### config.mk
export PLATFORM = ihp-sg13g2
export DESIGN_NAME = bbqm_queue_ctrl
export DESIGN_NICKNAME = d
export VERILOG_FILES = /design/src/rtl/bbqm_queue_ctrl.sv
export SDC_FILE = /design/constraint.sdc
export NUM_CORES = 1
export LEC_CHECK = 0
export ABC_AREA = 1
export CAP_MARGIN = 0
export CELL_PAD_IN_SITES_DETAIL_PLACEMENT = 0
export CELL_PAD_IN_SITES_GLOBAL_PLACEMENT = 2
export CORE_MARGIN = 30
export CORE_UTILIZATION = 25
export DETAILED_ROUTE_END_ITERATION = 7
export DONT_BUFFER_PORTS = 1
export PLACE_DENSITY_LB_ADDON = 0.1
export SLEW_MARGIN = 10
export SYNTH_ARGS = -nofsm -noshare
export SYNTH_HDL_FRONTEND = slang
export SYNTH_SLANG_ARGS = --single-unit
### constraint.sdc
create_clock -name clk -period 2.1 [get_ports clk]
set_input_delay 0.105 -clock clk [delete_from_list [all_inputs] [get_ports clk]]
set_output_delay 0.105 -clock clk [all_outputs]
set_load 0.02 [all_outputs]
### src/rtl/bbqm_queue_ctrl.sv
// Queue controller: synchronised arrive/depart events, occupancy status, and
// estimated wait time ceil(count*SVC_TIME/tellers) in binary and BCD.
module bbqm_queue_ctrl #(
    parameter int unsigned MAX_Q    = 15,
    parameter int unsigned SVC_TIME = 3,
    parameter int unsigned CNT_W    = 4,
    parameter int unsigned TELLER_W = 2,
    parameter int unsigned WT_W     = 6
) (
    input  logic                clk,
    input  logic                reset,
    input  logic                arrive,
    input  logic                depart,
    input  logic [TELLER_W-1:0] tellers,
    output logic [CNT_W-1:0]    count,
    output logic                empty,
    output logic                full,
    output logic                overflow,
    output logic                underflow,
    output logic                closed,
    output logic [WT_W-1:0]     wt_bin,
    output logic [7:0]          wt_bcd,
    output logic                wt_valid
);

    localparam int unsigned NW     = WT_W + TELLER_W;
    localparam int unsigned TW1    = TELLER_W + 1;
    localparam int unsigned DW     = WT_W + 8;
    localparam int unsigned STEP_W = $clog2(WT_W + 1);
    localparam logic [STEP_W-1:0] LAST_STEP = STEP_W'(WT_W - 1);

    typedef enum logic [2:0] {IDLE, LOAD, DIV, BCD, DONE} state_t;

    state_t state, state_nxt;

    logic [2:0]          a_sync, d_sync;
    logic                a_evt, d_evt;
    logic [CNT_W-1:0]    cnt_nxt_c;
    logic                ovf_c, unf_c;

    logic [CNT_W-1:0]    lat_cnt;
    logic [TELLER_W-1:0] lat_tel;
    logic                force_q;
    logic                changed_c;
    logic [TELLER_W-1:0] rem;
    logic [WT_W-1:0]     dq;
    logic [WT_W-1:0]     bin_sr;
    logic [7:0]          bcd_sr;
    logic [STEP_W-1:0]   step;

    logic [NW-1:0]       num_c;
    logic [TW1-1:0]      trial_c, diff_c;
    logic                sub_ok_c;
    logic [WT_W-1:0]     dq_nxt_c;
    logic [7:0]          bcd_adj_c;
    logic [DW-1:0]       dd_c;

    // Two-flop synchroniser, third flop for edge detect, registered event.
    always_ff @(posedge clk or posedge reset) begin
        if (reset) begin
            a_sync <= '0;
            d_sync <= '0;
            a_evt  <= 1'b0;
            d_evt  <= 1'b0;
        end else begin
            a_sync <= {a_sync[1:0], arrive};
            d_sync <= {d_sync[1:0], depart};
            a_evt  <= a_sync[1] & ~a_sync[2];
            d_evt  <= d_sync[1] & ~d_sync[2];
        end
    end

    // Simultaneous arrive+depart on an empty queue admits the arrival.
    always_comb begin
        cnt_nxt_c = count;
        ovf_c     = 1'b0;
        unf_c     = 1'b0;
        if (a_evt && !d_evt) begin
            if (count < CNT_W'(MAX_Q)) cnt_nxt_c = count + CNT_W'(1);
            else                       ovf_c     = 1'b1;
        end else if (!a_evt && d_evt) begin
            if (count != '0) cnt_nxt_c = count - CNT_W'(1);
            else             unf_c     = 1'b1;
        end else if (a_evt && d_evt && count == '0) begin
            cnt_nxt_c = CNT_W'(1);
        end
    end

    always_ff @(posedge clk or posedge reset) begin
        if (reset) begin
            count     <= '0;
            empty     <= 1'b1;
            full      <= 1'b0;
            overflow  <= 1'b0;
            underflow <= 1'b0;
        end else begin
            count     <= cnt_nxt_c;
            empty     <= (cnt_nxt_c == '0);
            full      <= (cnt_nxt_c == CNT_W'(MAX_Q));
            overflow  <= ovf_c;
            underflow <= unf_c;
        end
    end

    // Wait-time datapath: numerator, restoring-divide step, double-dabble step.
    always_comb begin
        changed_c = force_q || (count != lat_cnt) || (tellers != lat_tel);
        num_c     = NW'(count) * NW'(SVC_TIME) + NW'(tellers) - NW'(1);
        trial_c   = {rem, dq[WT_W-1]};
        sub_ok_c  = (trial_c >= TW1'(lat_tel));
        diff_c    = trial_c - TW1'(lat_tel);
        dq_nxt_c  = {dq[WT_W-2:0], sub_ok_c};
        bcd_adj_c[3:0] = (bcd_sr[3:0] >= 4'd5) ? bcd_sr[3:0] + 4'd3 : bcd_sr[3:0];
        bcd_adj_c[7:4] = (bcd_sr[7:4] >= 4'd5) ? bcd_sr[7:4] + 4'd3 : bcd_sr[7:4];
        dd_c      = {bcd_adj_c, bin_sr} << 1;
    end

    always_ff @(posedge clk or posedge reset) begin
        if (reset) state <= IDLE;
        else       state <= state_nxt;
    end

    always_comb begin
        state_nxt = state;
        case (state)
            IDLE: if (changed_c) state_nxt = LOAD;
            LOAD: state_nxt = (tellers == '0) ? DONE : DIV;
            DIV: begin
                if (changed_c)              state_nxt = LOAD;
                else if (step == LAST_STEP) state_nxt = BCD;
            end
            BCD: begin
                if (changed_c)              state_nxt = LOAD;
                else if (step == LAST_STEP) state_nxt = DONE;
            end
            DONE:    state_nxt = changed_c ? LOAD : IDLE;
            default: state_nxt = IDLE;
        endcase
    end

    // Results are published only in DONE, so they hold until a computation completes.
    always_ff @(posedge clk or posedge reset) begin
        if (reset) begin
            lat_cnt  <= '0;
            lat_tel  <= '0;
            force_q  <= 1'b1;
            rem      <= '0;
            dq       <= '0;
            bin_sr   <= '0;
            bcd_sr   <= '0;
            step     <= '0;
            closed   <= 1'b0;
            wt_bin   <= '0;
            wt_bcd   <= 8'h00;
            wt_valid <= 1'b0;
        end else begin
            case (state)
                IDLE: if (changed_c) wt_valid <= 1'b0;
                LOAD: begin
                    lat_cnt  <= count;
                    lat_tel  <= tellers;
                    force_q  <= 1'b0;
                    wt_valid <= 1'b0;
                    step     <= '0;
                    if (tellers == '0) begin
                        closed <= 1'b1;
                        wt_bin <= '0;
                        wt_bcd <= 8'h00;
                    end else begin
                        closed <= 1'b0;
                        rem    <= num_c[NW-1:WT_W];
                        dq     <= num_c[WT_W-1:0];
                    end
                end
                DIV: begin
                    rem <= sub_ok_c ? TELLER_W'(diff_c) : TELLER_W'(trial_c);
                    dq  <= dq_nxt_c;
                    if (step == LAST_STEP) begin
                        step   <= '0;
                        bin_sr <= dq_nxt_c;
                        bcd_sr <= 8'h00;
                    end else begin
                        step <= step + STEP_W'(1);
                    end
                end
                BCD: begin
                    bcd_sr <= dd_c[DW-1:WT_W];
                    bin_sr <= dd_c[WT_W-1:0];
                    step   <= step + STEP_W'(1);
                end
                DONE: begin
                    if (!changed_c) begin
                        wt_valid <= 1'b1;
                        if (!closed) begin
                            wt_bin <= dq;
                            wt_bcd <= bcd_sr;
                        end
                    end
                end
                default: ;
            endcase
        end
    end

endmodule

==> summary.txt <==
STA
  • Worst Tran Pin Value: 0.2762 ns
  • Setup TNS: 0 ns
  • Final Skew: 0.004428 ns
  • Tmin final: 1.492 ns
  • Setup violators final: 0
  • Pins over their fanout limit: 1
  • Final hold violations: 0
  • RSZ-0062 raised after global routing: no
  • Fmax: 0.6703 GHz
  • Tcrit/Tclk final: 0.7104
  • Max Slew Vio Count: 0
  • Slew headroom: 0.8899

Floorplanning
  • Initial Util: 0.2525
  • Die height: 216.3 µm
  • Top-Level Pins: 30
  • FP Rows: 41
  • Die ar.: 46760 µm²
  • Core ar.: 24180 µm²
  • Die width: 216.3 µm
  • Tap Cells: 0

Critical path
  • Worst reg-to-reg setup slack: 0.61 ns
  • Reg2reg start: count[1]
  • Worst r2r dst: state[0]
  • Crit Path Max Fanout: 8
  • Worst-case reg-to-reg path depth: 10
  • Setup crit end kind: register
  • CP arrival: 1.67 ns
  • CP max stage delay: 0.32 ns
  • CP max-delay cell: dfrbpq_1
  • Required time worst endpoint: 2.28 ns
  • CP cell instances: buf_1 > o21ai_1 > nor3_1 > nand2_2 > inv_2 > buf_1 > nand2_1 > inv_1 > nand2_1 > nand3_1
  • Crit start category: register
  • Critical path type: register to register

Cells and area
  • Finished Cell Area: 7034 µm²
  • Layout Cells excl Fill: 450
  • Antenna cell count: 0
  • NumNets Final: 445
  • Share of cells above drive strength 1: 0.06444
  • Layout area overhead: 15.25%

Run status
  • Violations in the final reports: fanout limit
  • Run status: finished with violations

GRT
  • Largest net degree at the start of global routing: 17
  • Global-route wire length before repair: 19.37 mm
  • Global route overflow: 0
  • Initial antenna violation count: 0
  • Vias in the first global route: 2894
  • Overall routing resource usage: 0.03740

CTS
  • Root buffer cell: buf_8
  • # clock sinks: 67
  • Clk pin slew, worst setup/hold paths: 0.03 ns
  • Cts repair resizes: 0
  • CTS Hold Bufs: 4
  • Htree depth: 4
  • Clock Tree Buf Depth: 2
  • TritonCTS clock tree: built
  • Post-CTS setup buffers: 0
  • CTS Buf Count: 17
  • Skew-Pair Late Insertion Delay: 0.30 ns

Yosys
  • Mapped Area: 6104 µm²
  • Synth area leaders: dfrbpq_1, nand2_1, o21ai_1, nor2_1, inv_1
  • Seq cells post-synth: 67
  • Cells after synthesis: 397
  • Area share of the largest cell type after synthesis: 0.5378
  • Synth Net Count: 403
  • Synth area leader: dfrbpq_1
  • Avg Inst Size Synth: 15.37 µm²
  • Sequential area share after synthesis: 0.5378
  • Yosys cell types: 29
  • Syn. warnings: 1

Min path
  • Hold_sp: tellers[0]
  • Hold path cells: 3
  • Worst Hold Endpoint: dq[0]
  • Hold crit path type: input port to register

Power and ir drop
  • Total power draw: 5.494 mW
  • P per Cell Area: 781.0 nW/µm²
  • Max VDD drop: 11.61 mV
  • Static leakage: 1100 nW

Routing
  • Via Count: 2706
  • Drt via density: 6.013
  • Final wirelength: 12.51 mm
  • Drt first pass iters: 4
  • Initial DRC count: 83
  • Wirelength per Cell: 27.79 µm
  • Post-route antenna net violation count: 0
  • Drt drc: 0

Flow run
  • MaxCap Viol Count: 0

Placed design
  • Detailed placement HPWL: 9.545 mm
  • GPL Wtd Cong: 0.4881
  • Dpl cells: 416
  • Number of port buffers: 0
  • Dpl cell area: 6149 µm²
==> synthesized netlist by cell type <==
| master | n |
|---|---|
| a21o_1 | 2 |
| a21oi_1 | 18 |
| a21oi_2 | 1 |
| a221oi_1 | 2 |
| a22oi_1 | 7 |
| and2_1 | 1 |
| buf_1 | 4 |
| buf_2 | 2 |
| buf_4 | 1 |
| buf_8 | 5 |
| dfrbpq_1 | 67 |
| inv_1 | 46 |
| inv_2 | 4 |
| inv_4 | 2 |
| nand2_1 | 81 |
| nand2_2 | 1 |
| nand2b_1 | 13 |
| nand3_1 | 14 |
| nand3b_1 | 4 |
| nand4_1 | 15 |
| nor2_1 | 44 |
| nor2_2 | 1 |
| nor2b_1 | 5 |
| nor3_1 | 6 |
| nor3_2 | 3 |
| nor4_1 | 1 |
| o21ai_1 | 38 |
| xnor2_1 | 7 |
| xor2_1 | 2 |
==> registers in the layout, summed over array words and instances, names as in the netlist, 2 cells and up <==
register / cells
a_sync: 3
bcd_sr: 8
bin_sr: 6
count: 4
d_sync: 3
dq: 6
lat_cnt: 4
lat_tel: 2
rem: 2
state: 3
step: 3
wt_bcd: 8
wt_bin: 6
==> per-stage QoR <==
| step | hold WS [ns] | util | setup slack [ns] |
|---|---|---|---|
| floorplan | 0.1372 | - | 0.6162 |
| global placement | 0.1376 | 0.2543 | 0.6084 |
| detailed placement | 0.1376 | 0.2543 | 0.6406 |
| CTS | 0.05930 | 0.2910 | 0.5738 |
| global route | 0.07375 | 0.2910 | 0.4228 |
| finish | 0.06631 | 0.2910 | 0.6082 |
==> routing by layer <==
metal	track usage	routed length [µm]	vias up
Metal5	0	0	-
Metal4	0	34	0
Metal3	0.07271	6695	14
Metal2	0.07689	5775	1247
Metal1	-	-	1445
==> worst max-delay path, delay by kind of cell, from the launching register on <==
kind	cells	cell delay (ns)
buffers and inverters	4	0.47
AND/OR/NAND/NOR	5	0.48
AO/OA/AOI/OAI	1	0.10
flip-flops	1	0.32
==> where the power goes <==
part | internal, mW | switching, mW
clock | 1.16 | 0.482
sequential | 2.23 | 0.264
combinational | 0.492 | 0.864
==> layout make-up <==
type	instances	area, µm²
clock buffer	17	749.3
clock inverter	13	70.76
fill	1661	17140
inverter	52	301.2
multi-input combinational	266	2341
sequential	67	3282
timing repair buffer	35	290.3
==> worst max-delay path by stage <==
stage / startpoint / to / slack [ns] / depth (start not counted)
floorplan: reset / a_evt / 0.62 / 1
global placement: count[1] / state[0] / 0.61 / 10
detailed placement: count[1] / wt_bcd[5] / 0.64 / 8
CTS: count[1] / state[0] / 0.57 / 10
global route: count[1] / state[0] / 0.42 / 10
finish: count[1] / state[0] / 0.61 / 10
==> logic make-up after synthesis <==
group | after synthesis | synth area share
and+or+nand+nor | 189 | 0.2551
AOI/OAI and AO/OA | 68 | 0.1070
DFF | 67 | 0.5378
xor gates and xnor gates | 9 | 0.02140
buffers and inverters | 64 | 0.07878
==> cell usage in the layout, fill, tap and decap left out <==
cell	synthesis	routed
a21o_1	2	2
a21oi_1	18	18
a21oi_2	1	1
a221oi_1	2	2
a22oi_1	7	7
and2_1	1	1
buf_1	4	31
buf_16	0	16
buf_8	5	1
dfrbpq_1	67	67
dlygate4sd3_1	0	4
inv_1	46	59
inv_2	4	4
inv_4	2	2
nand2_1	81	81
nand2_2	1	1
nand2b_1	13	13
nand3_1	14	14
nand3b_1	4	4
nand4_1	15	15
nor2_1	44	44
nor2_2	1	1
nor2b_1	5	5
nor3_1	6	6
nor3_2	3	3
nor4_1	1	1
o21ai_1	38	38
xnor2_1	7	7
xor2_1	2	2
No activity file was read; power rests on OpenSTA's default activity.
